$ cat src/rtl/alu_pkg.sv
// Shared ALU control codes, multi-cycle classification and sequencer state type.
package alu_pkg;

  localparam logic [3:0] ALU_ADD     = 4'b0001;
  localparam logic [3:0] ALU_SUB     = 4'b0010;
  localparam logic [3:0] ALU_AND     = 4'b0011;
  localparam logic [3:0] ALU_OR      = 4'b0100;
  localparam logic [3:0] ALU_MUL     = 4'b0110;
  localparam logic [3:0] ALU_RELU    = 4'b0111;
  localparam logic [3:0] ALU_MAXPOOL = 4'b1000;
  localparam logic [3:0] ALU_FC      = 4'b1001;
  localparam logic [3:0] ALU_CONV    = 4'b1010;

  typedef enum logic [1:0] {
    IDLE = 2'd0,
    BUSY = 2'd1,
    DONE = 2'd2
  } seq_state_t;

  function automatic logic is_multicycle(input logic [3:0] code);
    return (code == ALU_MUL) || (code == ALU_MAXPOOL) ||
           (code == ALU_FC)  || (code == ALU_CONV);
  endfunction

endpackage

$ cat src/rtl/alu_op_sequencer_if.sv
// EX-stage <-> sequencer signal bundle; state_o exposes the FSM for observation.
interface alu_op_sequencer_if;
  import alu_pkg::*;

  // valid_i marks an instruction present in EX; it is held by the pipeline
  // while stall_o is high and leaves EX in the cycle result_valid_o is high.
  logic        valid_i;
  logic [3:0]  alu_ctrl_i;
  logic        flush_i;
  logic [31:0] unit_result_i;
  logic        stall_o;
  logic        unit_start_o;
  logic [3:0]  unit_sel_o;
  logic        busy_o;
  logic        result_valid_o;
  logic [31:0] result_o;
  seq_state_t  state_o;

  modport master (
    output valid_i, alu_ctrl_i, flush_i, unit_result_i,
    input  stall_o, unit_start_o, unit_sel_o, busy_o, result_valid_o, result_o, state_o
  );

  modport slave (
    input  valid_i, alu_ctrl_i, flush_i, unit_result_i,
    output stall_o, unit_start_o, unit_sel_o, busy_o, result_valid_o, result_o, state_o
  );
endinterface

$ cat src/rtl/alu_lat_lookup.sv
// Maps an ALU control code to its latency minus one; unknown codes give 0.
module alu_lat_lookup
  import alu_pkg::*;
#(
  parameter int LAT_MUL  = 3,
  parameter int LAT_POOL = 4,
  parameter int LAT_FC   = 16,
  parameter int LAT_CONV = 36,
  parameter int CNT_W    = 8
) (
  input  logic [3:0]       code_i,
  output logic [CNT_W-1:0] lat_m1_o,
  output logic             multi_o
);

  always_comb begin
    lat_m1_o = '0;
    multi_o  = is_multicycle(code_i);
    case (code_i)
      ALU_MUL:     lat_m1_o = CNT_W'(LAT_MUL - 1);
      ALU_MAXPOOL: lat_m1_o = CNT_W'(LAT_POOL - 1);
      ALU_FC:      lat_m1_o = CNT_W'(LAT_FC - 1);
      ALU_CONV:    lat_m1_o = CNT_W'(LAT_CONV - 1);
      default:     lat_m1_o = '0;
    endcase
  end

endmodule

$ cat src/rtl/alu_op_sequencer.sv
// Stalls the pipeline around multi-cycle ALU ops, counts their latency and captures the result.
module alu_op_sequencer
  import alu_pkg::*;
#(
  parameter int LAT_MUL  = 3,
  parameter int LAT_POOL = 4,
  parameter int LAT_FC   = 16,
  parameter int LAT_CONV = 36,
  parameter int CNT_W    = 8
) (
  input  logic              clk_i,
  input  logic              rst_i,
  alu_op_sequencer_if.slave bus
);

  seq_state_t       state_q, state_d;
  logic [CNT_W-1:0] cnt_q, cnt_d;
  logic [3:0]       sel_q, sel_d;
  logic             start_q, start_d;
  logic             rv_q, rv_d;
  logic [31:0]      result_q, result_d;
  logic             stall;
  logic [CNT_W-1:0] lat_m1;
  logic             multi;

  alu_lat_lookup #(
    .LAT_MUL (LAT_MUL),
    .LAT_POOL(LAT_POOL),
    .LAT_FC  (LAT_FC),
    .LAT_CONV(LAT_CONV),
    .CNT_W   (CNT_W)
  ) u_lat (
    .code_i  (bus.alu_ctrl_i),
    .lat_m1_o(lat_m1),
    .multi_o (multi)
  );

  always_comb begin
    state_d  = state_q;
    cnt_d    = cnt_q;
    sel_d    = sel_q;
    start_d  = 1'b0;
    rv_d     = 1'b0;
    result_d = result_q;
    stall    = 1'b0;
    case (state_q)
      IDLE: begin
        if (bus.valid_i && multi) begin
          stall   = 1'b1;
          state_d = BUSY;
          cnt_d   = lat_m1;
          sel_d   = bus.alu_ctrl_i;
          start_d = 1'b1;
        end
      end
      BUSY: begin
        stall = 1'b1;
        if (cnt_q == '0) begin
          state_d  = DONE;
          rv_d     = 1'b1;
          result_d = bus.unit_result_i;
        end else begin
          cnt_d = cnt_q - CNT_W'(1);
        end
      end
      // DONE never accepts, so the held instruction cannot be launched twice.
      DONE:    state_d = IDLE;
      default: state_d = IDLE;
    endcase
    // A squash overrides everything: no launch, no result, pipeline released.
    if (bus.flush_i) begin
      state_d  = IDLE;
      cnt_d    = '0;
      start_d  = 1'b0;
      rv_d     = 1'b0;
      result_d = result_q;
      stall    = 1'b0;
    end
  end

  always_ff @(posedge clk_i or posedge rst_i) begin
    if (rst_i) begin
      state_q  <= IDLE;
      cnt_q    <= '0;
      sel_q    <= '0;
      start_q  <= 1'b0;
      rv_q     <= 1'b0;
      result_q <= '0;
    end else begin
      state_q  <= state_d;
      cnt_q    <= cnt_d;
      sel_q    <= sel_d;
      start_q  <= start_d;
      rv_q     <= rv_d;
      result_q <= result_d;
    end
  end

  assign bus.stall_o        = stall && !rst_i;
  assign bus.unit_start_o   = start_q;
  assign bus.unit_sel_o     = sel_q;
  assign bus.busy_o         = (state_q == BUSY);
  assign bus.result_valid_o = rv_q;
  assign bus.result_o       = result_q;
  assign bus.state_o        = state_q;

endmodule

$ cat src/flat_wrapper.sv
// flat-port wrapper written by rule: the top's interface ports become plain ports
module alu_op_sequencer_flat import alu_pkg::*;
#(
  parameter int LAT_MUL  = 3,
  parameter int LAT_POOL = 4,
  parameter int LAT_FC   = 16,
  parameter int LAT_CONV = 36,
  parameter int CNT_W    = 8
)
  (clk_i, rst_i, bus_valid_i, bus_alu_ctrl_i, bus_flush_i, bus_unit_result_i, bus_stall_o, bus_unit_start_o, bus_unit_sel_o, bus_busy_o, bus_result_valid_o, bus_result_o, bus_state_o);
  alu_op_sequencer_if bus_i ();
  input  logic clk_i;
  input  logic rst_i;
  input wire logic [$bits(bus_i.valid_i)-1:0] bus_valid_i;
  input wire logic [$bits(bus_i.alu_ctrl_i)-1:0] bus_alu_ctrl_i;
  input wire logic [$bits(bus_i.flush_i)-1:0] bus_flush_i;
  input wire logic [$bits(bus_i.unit_result_i)-1:0] bus_unit_result_i;
  output wire logic [$bits(bus_i.stall_o)-1:0] bus_stall_o;
  output wire logic [$bits(bus_i.unit_start_o)-1:0] bus_unit_start_o;
  output wire logic [$bits(bus_i.unit_sel_o)-1:0] bus_unit_sel_o;
  output wire logic [$bits(bus_i.busy_o)-1:0] bus_busy_o;
  output wire logic [$bits(bus_i.result_valid_o)-1:0] bus_result_valid_o;
  output wire logic [$bits(bus_i.result_o)-1:0] bus_result_o;
  output wire logic [$bits(bus_i.state_o)-1:0] bus_state_o;
  assign bus_i.valid_i = bus_valid_i;
  assign bus_i.alu_ctrl_i = bus_alu_ctrl_i;
  assign bus_i.flush_i = bus_flush_i;
  assign bus_i.unit_result_i = bus_unit_result_i;
  assign bus_stall_o = bus_i.stall_o;
  assign bus_unit_start_o = bus_i.unit_start_o;
  assign bus_unit_sel_o = bus_i.unit_sel_o;
  assign bus_busy_o = bus_i.busy_o;
  assign bus_result_valid_o = bus_i.result_valid_o;
  assign bus_result_o = bus_i.result_o;
  assign bus_state_o = bus_i.state_o;
  alu_op_sequencer #(.LAT_MUL(LAT_MUL), .LAT_POOL(LAT_POOL), .LAT_FC(LAT_FC), .LAT_CONV(LAT_CONV), .CNT_W(CNT_W)) u_core (.clk_i(clk_i), .rst_i(rst_i), .bus(bus_i));
endmodule
$ cat config.mk
export PLATFORM = asap7
export DESIGN_NAME = alu_op_sequencer_flat
export DESIGN_NICKNAME = d
export VERILOG_FILES = /design/src/rtl/alu_pkg.sv /design/src/rtl/alu_op_sequencer_if.sv /design/src/rtl/alu_lat_lookup.sv /design/src/rtl/alu_op_sequencer.sv /design/src/flat_wrapper.sv
export SDC_FILE = /design/constraint.sdc
export NUM_CORES = 1
export LEC_CHECK = 0
export BUFFER_PORTS_ARGS = -buffer_cell BUFx2_ASAP7_75t_R
export CORE_MARGIN = 1
export CORE_UTILIZATION = 50
export CORNER = WC
export DETAILED_ROUTE_END_ITERATION = 16
export PLACE_DENSITY = 0.81
export SLEW_MARGIN = 40
export SYNTH_ARGS = -nofsm -noshare
export SYNTH_HDL_FRONTEND = slang
export SYNTH_HIERARCHICAL = 1
export SYNTH_MINIMUM_KEEP_SIZE = 0
export SYNTH_SLANG_ARGS = --single-unit
$ cat constraint.sdc
# times in ps, capacitances in fF
create_clock -name clk_i -period 1260 [get_ports clk_i]
set_input_delay 126 -clock clk_i [delete_from_list [all_inputs] [get_ports clk_i]]
set_output_delay 126 -clock clk_i [all_outputs]
set_load 1 [all_outputs]
==> impl_table.tex, run 1 <==
\begin{tabular}{lr}
\hline
Metric & Value \\
\hline
\multicolumn{2}{l}{\textbf{Outcome}} \\
Run status & finished clean \\
\multicolumn{2}{l}{\textbf{Critical path}} \\
Kind of capture point of the worst setup path & output port \\
Sort of element at the start of the critical path & flop \\
Data required, critical path & approximately 1100 ps \\
Highest net fanout along the worst path & 13 \\
Signal arrival time at the worst endpoint & approximately 500 ps \\
CP delay by family, top & flip-flops \\
Highest cell delay on the worst timing path & 166 ps \\
Kind of critical path & flop to output port \\
Crit path buf inv count & 2 \\
Critical-path top delay cell & DFFASRHQNx1\_ASAP7\_75t\_R \\
Critical-path cell list & NAND2x1 -> INVx1 -> OA211x2 -> BUFx2 \\
\multicolumn{2}{l}{\textbf{Layout}} \\
Antenna Diode Count & 0 \\
Share of cells above drive strength 1 & 49.1\% \\
Area of combinational cells with multiple inputs & 13.5 sq um \\
Filler Cells Inserted & 389 \\
Signed area change from the synthesized netlist to the final layout & 26.1\% \\
Nets@finish & 413 \\
Utilization after layout & 64.3\% \\
Register cell area after layout & 18.2 sq um \\
\multicolumn{2}{l}{\textbf{Placement}} \\
Quantity of I/O buffers inserted on ports & 81 \\
Placed wire-length estimate after detailed placement & roughly 540 um \\
Routability congestion estimate & 0.512 \\
\multicolumn{2}{l}{\textbf{CTS}} \\
Sink count of the clock tree & 48 \\
Buffers inserted during post-CTS setup optimization & 0 \\
Clock tree from TritonCTS & done \\
Clock-pin slew of the registers on the worst-case setup and hold paths & $\sim$62 ps \\
Clock Tree Root & BUFx2\_ASAP7\_75t\_R \\
Maximum number of buffers from clock root to sink & 2 \\
Post-cts repair resize count & 0 \\
Cts hold-fix bufs & 0 \\
Num CTS Buffers & 5 \\
Worst-Skew Late Latency & 82 ps \\
Maximum level of the CTS H-tree & 2 \\
\multicolumn{2}{l}{\textbf{Detailed routing}} \\
Total length of routed M4 wires & 76 um \\
Final routed wirelength across all metal layers & 699 um \\
Detailed router's first-iteration violation count & 64 \\
Remaining routing DRC violations & 0 \\
Pre-Repair DR Iteration Count & 5 \\
M3 layer wire length in the routed design & 326 um \\
Overall via count from detail\_route & 2594 \\
Count of antenna-violating nets left after detailed routing & 0 \\
M2 layer wirelength in the final routing & 252 um \\
Routed via count divided by cell count & between 5 and 6 \\
Wire per inst & 1.61 um \\
\multicolumn{2}{l}{\textbf{Timing}} \\
Final clock period utilization by the worst path & 49.5\% \\
Relative slew slack & a little under half \\
Final-layout setup total negative slack & 0 ps \\
Hold Violations, Final & 0 \\
Transition time of the tightest slew-check pin & 170 ps \\
Final worst path period need & 624 ps \\
Unrepaired setup endpoints after global routing & no \\
Fmax achieved & 1600 MHz \\
Final Slew Violations & 0 \\
Setup skew after layout & roughly 9 ps \\
Count of endpoints failing setup in the final report & 0 \\
\multicolumn{2}{l}{\textbf{Die}} \\
Initial cell density of the core & 51.0\% \\
Width of the chip & 10.5 um \\
Overall die area & 110 sq um \\
Row count & 31 \\
I/O pin count & 82 \\
Overall die height & 10.5 um \\
Area of the core region & a little over 70 sq um \\
\multicolumn{2}{l}{\textbf{Pwr}} \\
Combinational Power Share & 50.5\% \\
Switching Share & 30.8\% \\
Internal cell power & about 110 uW \\
Static Leakage & approximately 410 nW \\
Switching power & 48.8 uW \\
Ratio of total power to cell area & 3490 nW/um\^{}2 \\
Highest ir drop seen on vdd & roughly 790 uV \\
Proportion of power drawn by the clock network & between 10\% and 20\% \\
Fraction of power consumed by sequential logic & 38.9\% \\
\multicolumn{2}{l}{\textbf{Logic synthesis}} \\
Yosys Warn Count & 34 \\
Mean instance size in the synthesized netlist & 0.145 sq um \\
Flip-flop and latch count after synthesis & 48 \\
Ys async rst share & between 90\% and 100\% \\
Sequential-to-total area share from yosys stat & around 51\% \\
Number of distinct library cell variants in the gate-level netlist after synthesis & 29 \\
Synth Cell Area & around 36 sq um \\
Synth Instances & roughly 250 \\
Predominant post-synthesis flop cell & DFFASRHQNx1\_ASAP7\_75t\_R \\
\multicolumn{2}{l}{\textbf{Global route}} \\
Pin count of the biggest net entering global routing & 27 \\
Global-route wire length before repair & 1.12 mm \\
Remaining Overflow, GRT & 0 \\
Aggregate global-route resource usage & 7.78\% \\
Vias in the first global route & 2493 \\
\multicolumn{2}{l}{\textbf{Flow run}} \\
\# Max-Cap Violations & 0 \\
\multicolumn{2}{l}{\textbf{Min path}} \\
Worst min-delay path category & input port to flop \\
\hline
\end{tabular}
[worst paths after layout]
| kind | startpoint | to | slack (ps) | cells after the start |
|---|---|---|---|---|
| setup reg to reg | u_core/bus.state_o[1] | u_core/bus.result_o[30] | 693 | 4 |
| setup / recovery | u_core/bus.state_o[1] | bus_stall_o | 636 | 4 |
| min in group asynchronous | rst_i | u_core/bus.result_o[23] | 73 | 2 |
| max in group asynchronous | rst_i | u_core/bus.state_o[1] | 1015 | 3 |
| hold reg to reg | u_core/cnt_q[6] | u_core/cnt_q[6] | 89 | 1 |
| hold / removal | bus_unit_result_i[3] | u_core/bus.result_o[3] | 65 | 2 |
[layout make-up]
cell class | count | share of cell area (%)
Clock buffer | 7 | 1.42
Inverter | 53 | 5.34
Multi-Input combinational cell | 128 | 29.9
Sequential cell | 48 | 40.2
Tap cell | 62 | 3.99
Tie cell | 51 | 4.92
Timing Repair Buffer | 86 | 14.3
[placed cells by master, fill, tap and decap left out, types with 3 or more instances in the layout]
| cell | count |
|---|---|
| AND4x2_ASAP7_75t_R | 5 |
| TIELOx1_ASAP7_75t_R | 3 |
| AOI211x1_ASAP7_75t_R | 6 |
| DFFASRHQNx1_ASAP7_75t_R | 48 |
| OR2x2_ASAP7_75t_R | 37 |
| AOI21x1_ASAP7_75t_R | 5 |
| NAND2x1_ASAP7_75t_R | 5 |
| TIEHIx1_ASAP7_75t_R | 48 |
| OAI22x1_ASAP7_75t_R | 5 |
| INVx1_ASAP7_75t_R | 50 |
| AND3x1_ASAP7_75t_R | 6 |
| AND4x1_ASAP7_75t_R | 5 |
| BUFx6f_ASAP7_75t_R | 3 |
| AO21x1_ASAP7_75t_R | 4 |
| OA21x2_ASAP7_75t_R | 37 |
| BUFx2_ASAP7_75t_R | 89 |
[flip-flops by register name, indices dropped and copies added, names as in the netlist]
name,flops
u_core/cnt_q,8
u_core/bus.unit_sel_o,4
u_core/bus.state_o,2
u_core/bus.result_valid_o,1
u_core/bus.unit_start_o,1
u_core/bus.result_o,32
[stage by stage]
step           hold slack [ps]  instance area (sq um)  total power, mW  cells  worst slack [ps]
2_1_floorplan             84.9                   38.1            0.122    297               659
3_3_place_gp              90.3                   44.2            0.141    425               667
3_5_place_dp              91.3                   44.7            0.143    428               656
4_1_cts                   60.3                   45.3            0.159    435               636
5_1_grt                   56.3                   45.3            0.164    435               607
6_report                  65.1                   45.3            0.158    435               636
[routing by layer]
layer | part of all wire (%) | up-vias | track usage [%]
M7 | 0 | - | 0
M6 | 0 | 0 | 0
M5 | 6.3 | 0 | 3.33
M4 | 11 | 50 | 2.65
M3 | 47 | 193 | 15.1
M2 | 36 | 1367 | 17.2
M1 | - | 984 | -
[cells by family after synthesis]
logic type	after synthesis	share of synthesized area (%)
AO/OA/AOI/OAI	61	19.5
flip-flops	48	50.6
other	2	0.244
AND/OR/NAND/NOR	66	17.7
XOR/XNOR	1	0.446
buffers and inverters	70	11.4
[cell usage after synthesis, types with 2 or more instances]
library cell | n | area [sq um]
DFFASRHQNx1_ASAP7_75t_R | 48 | 18.2
AOI211x1_ASAP7_75t_R | 6 | 1.05
AO22x2_ASAP7_75t_R | 2 | 0.292
NAND2x1_ASAP7_75t_R | 5 | 0.437
BUFx6f_ASAP7_75t_R | 3 | 0.437
OAI22x1_ASAP7_75t_R | 5 | 0.729
OR3x1_ASAP7_75t_R | 2 | 0.175
OA211x2_ASAP7_75t_R | 2 | 0.233
AND4x2_ASAP7_75t_R | 5 | 0.583
BUFx3_ASAP7_75t_R | 4 | 0.350
OR2x2_ASAP7_75t_R | 37 | 3.24
OA21x2_ASAP7_75t_R | 37 | 3.78
BUFx2_ASAP7_75t_R | 9 | 0.656
AO21x1_ASAP7_75t_R | 4 | 0.350
AND5x1_ASAP7_75t_R | 2 | 0.233
AND3x1_ASAP7_75t_R | 6 | 0.525
AOI21x1_ASAP7_75t_R | 5 | 0.583
INVx1_ASAP7_75t_R | 51 | 2.23
AND4x1_ASAP7_75t_R | 5 | 0.510
[power groups by stage]
stage / registers (mW) / logic, mW / clock network, mW
6_report: 0.0616 / 0.0799 / 0.0166
5_1_grt: 0.0623 / 0.0843 / 0.0178
4_1_cts: 0.0617 / 0.0806 / 0.0169
3_5_place_dp: 0.0628 / 0.0803 / 0
3_3_place_gp: 0.0625 / 0.0786 / 0
2_1_floorplan: 0.0617 / 0.0602 / 0
Power figures use the tool's default switching activity.
==> run 2, diff against run 1 <==
==> constraint.sdc (replaced) <==
# times in ps, capacitances in fF
create_clock -name clk_i -period 600 [get_ports clk_i]
set_input_delay 60 -clock clk_i [delete_from_list [all_inputs] [get_ports clk_i]]
set_output_delay 60 -clock clk_i [all_outputs]
set_load 1 [all_outputs]
==> impl_table.tex, run 2 (synthesis results as in run 1) <==
\begin{tabular}{lr}
\hline
Metric & Value \\
\hline
\multicolumn{2}{l}{\textbf{Outcome}} \\
Run status & finished clean (unchanged) \\
\multicolumn{2}{l}{\textbf{Critical path}} \\
Signal arrival time at the worst endpoint & 490 ps (was 498 ps) \\
Flop-to-flop setup slack & 92 ps (was 693 ps) \\
Sort of element at the start of the critical path & flop (unchanged) \\
Kind of capture point of the worst setup path & output port (unchanged) \\
Length in cells of the worst reg-to-reg path & 5 (was 4) \\
Worst R2R Start & u\_core/bus.state\_o[0] (was u\_core/bus.state\_o[1]) \\
Data required, critical path & 540 ps (was 1134 ps) \\
Worst reg2reg endpoint & u\_core/bus.result\_o[21] (was u\_core/bus.result\_o[30]) \\
Termination of the worst setup path & bus\_stall\_o (unchanged) \\
Critical path launch point & u\_core/bus.state\_o[0] (was u\_core/bus.state\_o[1]) \\
Kind of critical path & flop to output port (unchanged) \\
Highest net fanout along the worst path & 13 (unchanged) \\
\multicolumn{2}{l}{\textbf{Global route}} \\
Pin count of the biggest net entering global routing & 31 (was 27) \\
Remaining Overflow, GRT & 0 (unchanged) \\
Vias in the first global route & 2724 (was 2493) \\
Aggregate global-route resource usage & 8.64\% (was 7.78\%) \\
Global-route wire length before repair & 1.24 mm (was 1.12 mm) \\
\multicolumn{2}{l}{\textbf{Timing}} \\
Final worst path period need & around 550 ps \\
Relative slew slack & 46.6\% (was 46.9\%) \\
Final Slew Violations & 0 (unchanged) \\
Setup skew after layout & 9.09 ps (was 9.11 ps) \\
Final-layout setup total negative slack & 0 ps (unchanged) \\
Unrepaired setup endpoints after global routing & no (unchanged) \\
Final worst slack & 50.1 ps (was 636 ps) \\
Hold Violations, Final & 0 (unchanged) \\
Count of endpoints failing setup in the final report & 0 (unchanged) \\
Transition time of the tightest slew-check pin & 171 ps (was 170 ps) \\
Fmax achieved & between 1500 and 2000 MHz \\
Final clock period utilization by the worst path & 91.7\% \\
\multicolumn{2}{l}{\textbf{CTS}} \\
Sink count of the clock tree & 48 (unchanged) \\
Clock tree from TritonCTS & done (unchanged) \\
Maximum level of the CTS H-tree & 2 (unchanged) \\
Buffers inserted during post-CTS setup optimization & 0 (unchanged) \\
Clock-pin slew of the registers on the worst-case setup and hold paths & 67 ps (was 62 ps) \\
Worst-Skew Late Latency & 84 ps (was 82 ps) \\
Num CTS Buffers & 5 (unchanged) \\
Maximum number of buffers from clock root to sink & 2 (unchanged) \\
Clock Tree Root & BUFx2\_ASAP7\_75t\_R (unchanged) \\
\multicolumn{2}{l}{\textbf{Detailed routing}} \\
M2 layer wirelength in the final routing & 266 um (was 252 um) \\
M3 layer wire length in the routed design & 361 um (was 326 um) \\
Pre-Repair DR Iteration Count & 4 (was 5) \\
Routed via count divided by cell count & 5.87 (was 5.96) \\
Overall via count from detail\_route & 2777 (was 2594) \\
Final routed wirelength across all metal layers & 758 um (was 699 um) \\
Remaining routing DRC violations & 0 (unchanged) \\
Detailed router's first-iteration violation count & 47 (was 64) \\
Total length of routed M4 wires & 81 um (was 76 um) \\
Wire per inst & 1.60 um (was 1.61 um) \\
Count of antenna-violating nets left after detailed routing & 0 (unchanged) \\
\multicolumn{2}{l}{\textbf{Pwr}} \\
Proportion of power drawn by the clock network & 10.8\% (was 10.5\%) \\
Internal cell power & 230 uW (was 109 uW) \\
Ratio of total power to cell area & 7020 nW/um\^{}2 (was 3490 nW/um\^{}2) \\
Fraction of power consumed by sequential logic & 38.3\% (was 38.9\%) \\
Switching Share & 31.5\% (was 30.8\%) \\
Switching power & 106 uW (was 48.8 uW) \\
Static Leakage & 437 nW (was 411 nW) \\
Combinational Power Share & 50.8\% (was 50.5\%) \\
Highest ir drop seen on vdd & 1690 uV (was 788 uV) \\
\multicolumn{2}{l}{\textbf{Layout}} \\
Max reg flops & 32 (unchanged) \\
Antenna Diode Count & 0 (unchanged) \\
Register cell area after layout & 18.2 sq um (unchanged) \\
Signed area change from the synthesized netlist to the final layout & 33.6\% (was 26.1\%) \\
Nets@finish & 450 (was 413) \\
Leading cell types in the layout, fill and taps excluded & 126 x BUFx2\_ASAP7\_75t\_R, 50 x INVx1\_ASAP7\_75t\_R, 48 x DFFASRHQNx1\_ASAP7\_75t\_R, 48 x TIEHIx1\_ASAP7\_75t\_R (was 89 x BUFx2\_ASAP7\_75t\_R, 50 x INVx1\_ASAP7\_75t\_R, 48 x DFFASRHQNx1\_ASAP7\_75t\_R, 48 x TIEHIx1\_ASAP7\_75t\_R) \\
Share of cells above drive strength 1 & 53.8\% (was 49.1\%) \\
Area of combinational cells with multiple inputs & 13.5 sq um (unchanged) \\
Filler Cells Inserted & 364 (was 389) \\
Most frequent standard cell in the layout excluding fill and tap cells & BUFx2\_ASAP7\_75t\_R (unchanged) \\
\multicolumn{2}{l}{\textbf{Die}} \\
Initial cell density of the core & 51.0\% (unchanged) \\
Width of the chip & 10.5 um (unchanged) \\
I/O pin count & 82 (unchanged) \\
Overall die area & 110 sq um (unchanged) \\
Row count & 31 (unchanged) \\
Overall die height & 10.5 um (unchanged) \\
Area of the core region & 70.5 sq um (unchanged) \\
\multicolumn{2}{l}{\textbf{Placement}} \\
Placement Setup Slack & 103 ps (was 656 ps) \\
Placed wire-length estimate after detailed placement & 556 um (was 542 um) \\
Routability congestion estimate & 0.518 (was 0.512) \\
Quantity of I/O buffers inserted on ports & 81 (unchanged) \\
\multicolumn{2}{l}{\textbf{Flow run}} \\
\# Max-Cap Violations & 0 (unchanged) \\
\multicolumn{2}{l}{\textbf{Min path}} \\
Worst min-delay path category & input port to asynchronous set/reset pin (was input port to flop) \\
\hline
\end{tabular}
-- run 2: changes by cell type in the layout (fill, tap and decap cells not counted), sizes merged --
| cell | change |
|---|---|
| BUF | +37 |
| INV | +1 |
-- run 2: timing repair --
action / 4_1_cts / 5_1_grt
hold endpoints to repair: 32 / 3
gates resized for setup: 0 / 0
hold buffers: 32 / 3
-- run 2: how the worst min path moves through the flow --
stage	cells past startpoint	slack, ps	end	startpoint
floorplan	1	75	u_core/bus.result_o[0]	bus_unit_result_i[0]
CTS	2	0.9	u_core/bus.unit_sel_o[0]	bus_alu_ctrl_i[0]
detailed placement	1	90	u_core/cnt_q[2]	u_core/cnt_q[2]
global placement	1	90	u_core/cnt_q[6]	u_core/cnt_q[6]
finish	2	2	u_core/bus.result_o[22]	rst_i
global route	2	1	u_core/bus.result_o[22]	rst_i
-- run 2: final cells by class --
| cell class | count | area share [%] |
|---|---|---|
| tap | 62 | 3.77 |
| timing repair buffer | 123 | 19.0 |
| inverter | 53 | 5.04 |
| clock inverter | 1 | 0.182 |
| tie | 51 | 4.65 |
| multi-input combinational | 128 | 28.2 |
| clock buffer | 7 | 1.28 |
| sequential | 48 | 37.9 |
-- run 2: critical path, stage by stage (launching register included) --
cell and delay, ps:
DFFASRHQNx1_ASAP7_75t_R 116, INVx1_ASAP7_75t_R 87, NAND2x1_ASAP7_75t_R 34, BUFx2_ASAP7_75t_R 58, INVx1_ASAP7_75t_R 33, OA211x2_ASAP7_75t_R 45
BUFx2_ASAP7_75t_R 29
-- run 2: metal layers --
metal  share of wire, %  GRT usage (%)  up-vias
M4                   11           2.98       53
M5                  6.3           3.40        0
M6                    0              0        0
M3                   48           17.2      202
M2                   35           18.9     1463
M1                    -              -     1059
M7                    0              0        -
-- run 2: power groups by stage --
stage / logic [mW] / clock network, mW / registers, mW
after floorplan: 0.126 / 0 / 0.130
after global placement: 0.165 / 0 / 0.131
after detailed placement: 0.168 / 0 / 0.132
after CTS: 0.171 / 0.0373 / 0.129
after global routing: 0.181 / 0.0392 / 0.131
final: 0.171 / 0.0365 / 0.129
-- run 2: through the flow --
stage	utilization, %	hold WS, ps	area, sq um	cells	power, mW
final	68.1	2.15	48.0	473	0.337
after detailed placement	63.1	90.4	44.5	428	0.300
after global routing	68.1	1.50	48.0	473	0.351
after floorplan	-	74.8	38.1	297	0.256
after CTS	67.4	0.888	47.5	468	0.338
after global placement	63.1	90.0	44.5	428	0.296
==> run 3, diff against run 2 <==
--- a/config.mk
+++ b/config.mk
@@ -6,11 +6,13 @@
 export NUM_CORES = 1
 export LEC_CHECK = 0
 export BUFFER_PORTS_ARGS = -buffer_cell BUFx2_ASAP7_75t_R
+export CELL_PAD_IN_SITES_DETAIL_PLACEMENT = 1
+export CELL_PAD_IN_SITES_GLOBAL_PLACEMENT = 1
 export CORE_MARGIN = 1
-export CORE_UTILIZATION = 50
+export CORE_UTILIZATION = 41
 export CORNER = WC
 export DETAILED_ROUTE_END_ITERATION = 16
-export PLACE_DENSITY = 0.81
+export PLACE_DENSITY = 0.84
 export SLEW_MARGIN = 40
 export SYNTH_ARGS = -nofsm -noshare
 export SYNTH_HDL_FRONTEND = slang
==> impl_table.tex, run 3 (synthesis results as in run 1) <==
\begin{tabular}{lr}
\hline
Metric & Value \\
\hline
\multicolumn{2}{l}{\textbf{Global route}} \\
Pin count of the biggest net entering global routing & 33 (was 31) \\
Global-route wire length before repair & 1.30 mm (was 1.24 mm) \\
Aggregate global-route resource usage & 7.96\% (was 8.64\%) \\
Vias in the first global route & 2725 (was 2724) \\
Remaining Overflow, GRT & 0 (unchanged) \\
\multicolumn{2}{l}{\textbf{Critical path}} \\
Signal arrival time at the worst endpoint & 496 ps (was 490 ps) \\
Worst reg2reg endpoint & u\_core/bus.result\_o[13] (was u\_core/bus.result\_o[21]) \\
Crit path buf inv count & 3 (was 4) \\
Highest cell delay on the worst timing path & 113 ps (was 116 ps) \\
Kind of capture point of the worst setup path & output port (unchanged) \\
Length in cells of the worst reg-to-reg path & 5 (unchanged) \\
Sort of element at the start of the critical path & flop (unchanged) \\
Highest net fanout along the worst path & 13 (unchanged) \\
Worst R2R Start & u\_core/cnt\_q[0] (was u\_core/bus.state\_o[0]) \\
Kind of critical path & flop to output port (unchanged) \\
Cell occurring most often along the worst timing path & INVx1\_ASAP7\_75t\_R \\
Data required, critical path & 540 ps (about the same) \\
Flop-to-flop setup slack & 96 ps (was 92 ps) \\
Critical-path cell list & INVx1 -> NAND2x1 -> INVx1 -> OA211x2 -> BUFx2 (was INVx1 -> NAND2x1 -> BUFx2 -> INVx1 -> OA211x2 -> BUFx2) \\
Critical-path top delay cell & DFFASRHQNx1\_ASAP7\_75t\_R (unchanged) \\
CP delay by family, top & buffers and inverters (unchanged) \\
\multicolumn{2}{l}{\textbf{Detailed routing}} \\
Wire per inst & 1.71 um (was 1.60 um) \\
Remaining routing DRC violations & 0 (unchanged) \\
Routed via count divided by cell count & 5.85 (was 5.87) \\
Overall via count from detail\_route & 2796 (was 2777) \\
Final routed wirelength across all metal layers & 819 um (was 758 um) \\
Detailed router's first-iteration violation count & 103 (was 47) \\
Count of antenna-violating nets left after detailed routing & 0 (unchanged) \\
Pre-Repair DR Iteration Count & 3 (was 4) \\
\multicolumn{2}{l}{\textbf{Die}} \\
Row count & 34 (was 31) \\
Width of the chip & 11.4 um (was 10.5 um) \\
Area of the core region & 85.3 sq um (was 70.5 sq um) \\
I/O pin count & 82 (unchanged) \\
Overall die area & 129 sq um (was 110 sq um) \\
Initial cell density of the core & 42.1\% (was 51.0\%) \\
Overall die height & 11.4 um (was 10.5 um) \\
\multicolumn{2}{l}{\textbf{Timing}} \\
Final worst path period need & 556 ps (was 550 ps) \\
Relative slew slack & 51.6\% (was 46.6\%) \\
Final-layout setup total negative slack & 0 ps (unchanged) \\
Final Slew Violations & 0 (unchanged) \\
Hold Violations, Final & 0 (unchanged) \\
Final worst slack & 43.9 ps (was 50.1 ps) \\
Transition time of the tightest slew-check pin & 155 ps (was 171 ps) \\
Final clock period utilization by the worst path & 92.7\% (was 91.7\%) \\
Unrepaired setup endpoints after global routing & no (unchanged) \\
Setup skew after layout & 8.99 ps (was 9.09 ps) \\
Count of endpoints failing setup in the final report & 0 (unchanged) \\
Fmax achieved & 1800 MHz (was 1820 MHz) \\
\multicolumn{2}{l}{\textbf{Layout}} \\
Antenna Diode Count & 0 (unchanged) \\
Area of combinational cells with multiple inputs & 13.5 sq um (unchanged) \\
Finished Cell Area & 48.0 sq um (about the same) \\
Share of cells above drive strength 1 & 53.7\% (was 53.8\%) \\
Nets@finish & 449 (was 450) \\
Register cell area after layout & 18.2 sq um (unchanged) \\
Filler Cells Inserted & 655 (was 364) \\
Most frequent standard cell in the layout excluding fill and tap cells & BUFx2\_ASAP7\_75t\_R (unchanged) \\
Leading cell types in the layout, fill and taps excluded & 125 x BUFx2\_ASAP7\_75t\_R, 50 x INVx1\_ASAP7\_75t\_R, 48 x DFFASRHQNx1\_ASAP7\_75t\_R, 48 x TIEHIx1\_ASAP7\_75t\_R (was 126 x BUFx2\_ASAP7\_75t\_R, 50 x INVx1\_ASAP7\_75t\_R, 48 x DFFASRHQNx1\_ASAP7\_75t\_R, 48 x TIEHIx1\_ASAP7\_75t\_R) \\
Signed area change from the synthesized netlist to the final layout & 33.6\% (about the same) \\
Max reg flops & 32 (unchanged) \\
\multicolumn{2}{l}{\textbf{CTS}} \\
Clock Tree Root & BUFx2\_ASAP7\_75t\_R (unchanged) \\
Cts hold-fix bufs & 34 (was 32) \\
Buffers inserted during post-CTS setup optimization & 0 (unchanged) \\
Post-cts repair resize count & 0 (unchanged) \\
Clock tree from TritonCTS & done (unchanged) \\
Sink count of the clock tree & 48 (unchanged) \\
Clock-pin slew of the registers on the worst-case setup and hold paths & 64 ps (was 67 ps) \\
Maximum number of buffers from clock root to sink & 2 (unchanged) \\
Num CTS Buffers & 5 (unchanged) \\
Worst-Skew Late Latency & 84 ps (about the same) \\
Maximum level of the CTS H-tree & 2 (unchanged) \\
\multicolumn{2}{l}{\textbf{Pwr}} \\
Highest ir drop seen on vdd & 1690 uV (about the same) \\
Ratio of total power to cell area & 7040 nW/um\^{}2 (was 7020 nW/um\^{}2) \\
Static Leakage & 434 nW (was 437 nW) \\
\multicolumn{2}{l}{\textbf{Min path}} \\
Worst min-delay path category & input port to asynchronous set/reset pin (unchanged) \\
\multicolumn{2}{l}{\textbf{Flow run}} \\
\# Max-Cap Violations & 0 (unchanged) \\
\multicolumn{2}{l}{\textbf{Placement}} \\
Area post-placement & 44.6 sq um (was 44.5 sq um) \\
Routability congestion estimate & 0.495 (was 0.518) \\
Quantity of I/O buffers inserted on ports & 81 (unchanged) \\
Placement Setup Slack & 104 ps (was 103 ps) \\
Placed wire-length estimate after detailed placement & 570 um (was 556 um) \\
\multicolumn{2}{l}{\textbf{Outcome}} \\
Run status & finished clean (unchanged) \\
\hline
\end{tabular}
run 3: cell types whose count changed in the layout (fill, tap and decap cells not counted):
cell and delta:
BUFx2_ASAP7_75t_R -1, BUFx6f_ASAP7_75t_R -2, BUFx3_ASAP7_75t_R +2
run 3: through the flow:
| stage | utilization [%] | cells | power [mW] | hold WS, ps |
|---|---|---|---|---|
| after floorplan | - | 297 | 0.256 | 74.8 |
| final | 56.3 | 478 | 0.338 | 16.4 |
| after CTS | 56.0 | 475 | 0.338 | 2.12 |
| after global placement | 52.3 | 433 | 0.297 | 89.4 |
| after global routing | 56.3 | 478 | 0.352 | 12.8 |
| after detailed placement | 52.3 | 433 | 0.300 | 90.8 |
run 3: area by class of cell:
cell class | count | area share (%)
Tap cell | 68 | 4.13
Inverter | 53 | 5.04
Timing Repair Buffer | 122 | 18.6
Clock buffer | 7 | 1.28
Multi-Input combinational cell | 128 | 28.2
Clock inverter | 1 | 0.182
Sequential cell | 48 | 37.9
Tie cell | 51 | 4.65
run 3: how the worst max path moves through the flow:
stage	slack [ps]	cells past startpoint	from	endpoint
floorplan	131	3	rst_i	bus_stall_o
global placement	106	5	u_core/cnt_q[0]	u_core/bus.result_o[22]
detailed placement	104	5	u_core/bus.state_o[0]	u_core/bus.result_o[27]
CTS	36	5	u_core/bus.state_o[0]	bus_stall_o
global route	12	5	u_core/bus.state_o[0]	bus_stall_o
finish	44	5	u_core/bus.state_o[0]	bus_stall_o
run 3: worst min-delay path: cells and delay by family:
kind                   cells  cell delay (ps)
buffers and inverters      3               99
run 3: power by group:
part,leakage [nW],internal [mW],switching (mW)
logic,306,0.100,0.0714
clock network,10.4,0.0131,0.0233
registers,118,0.117,0.0127
total,434,0.230,0.107
run 3: routing by layer:
layer  wire length (um)  vias up  global-route usage (%)
M1                    -     1057                       -
M2                  297     1532                    17.4
M3                  406      155                    16.2
M4                   69       52                    2.43
M5                   45        0                    2.91
M6                    0        0                       0
M7                    0        -                       0
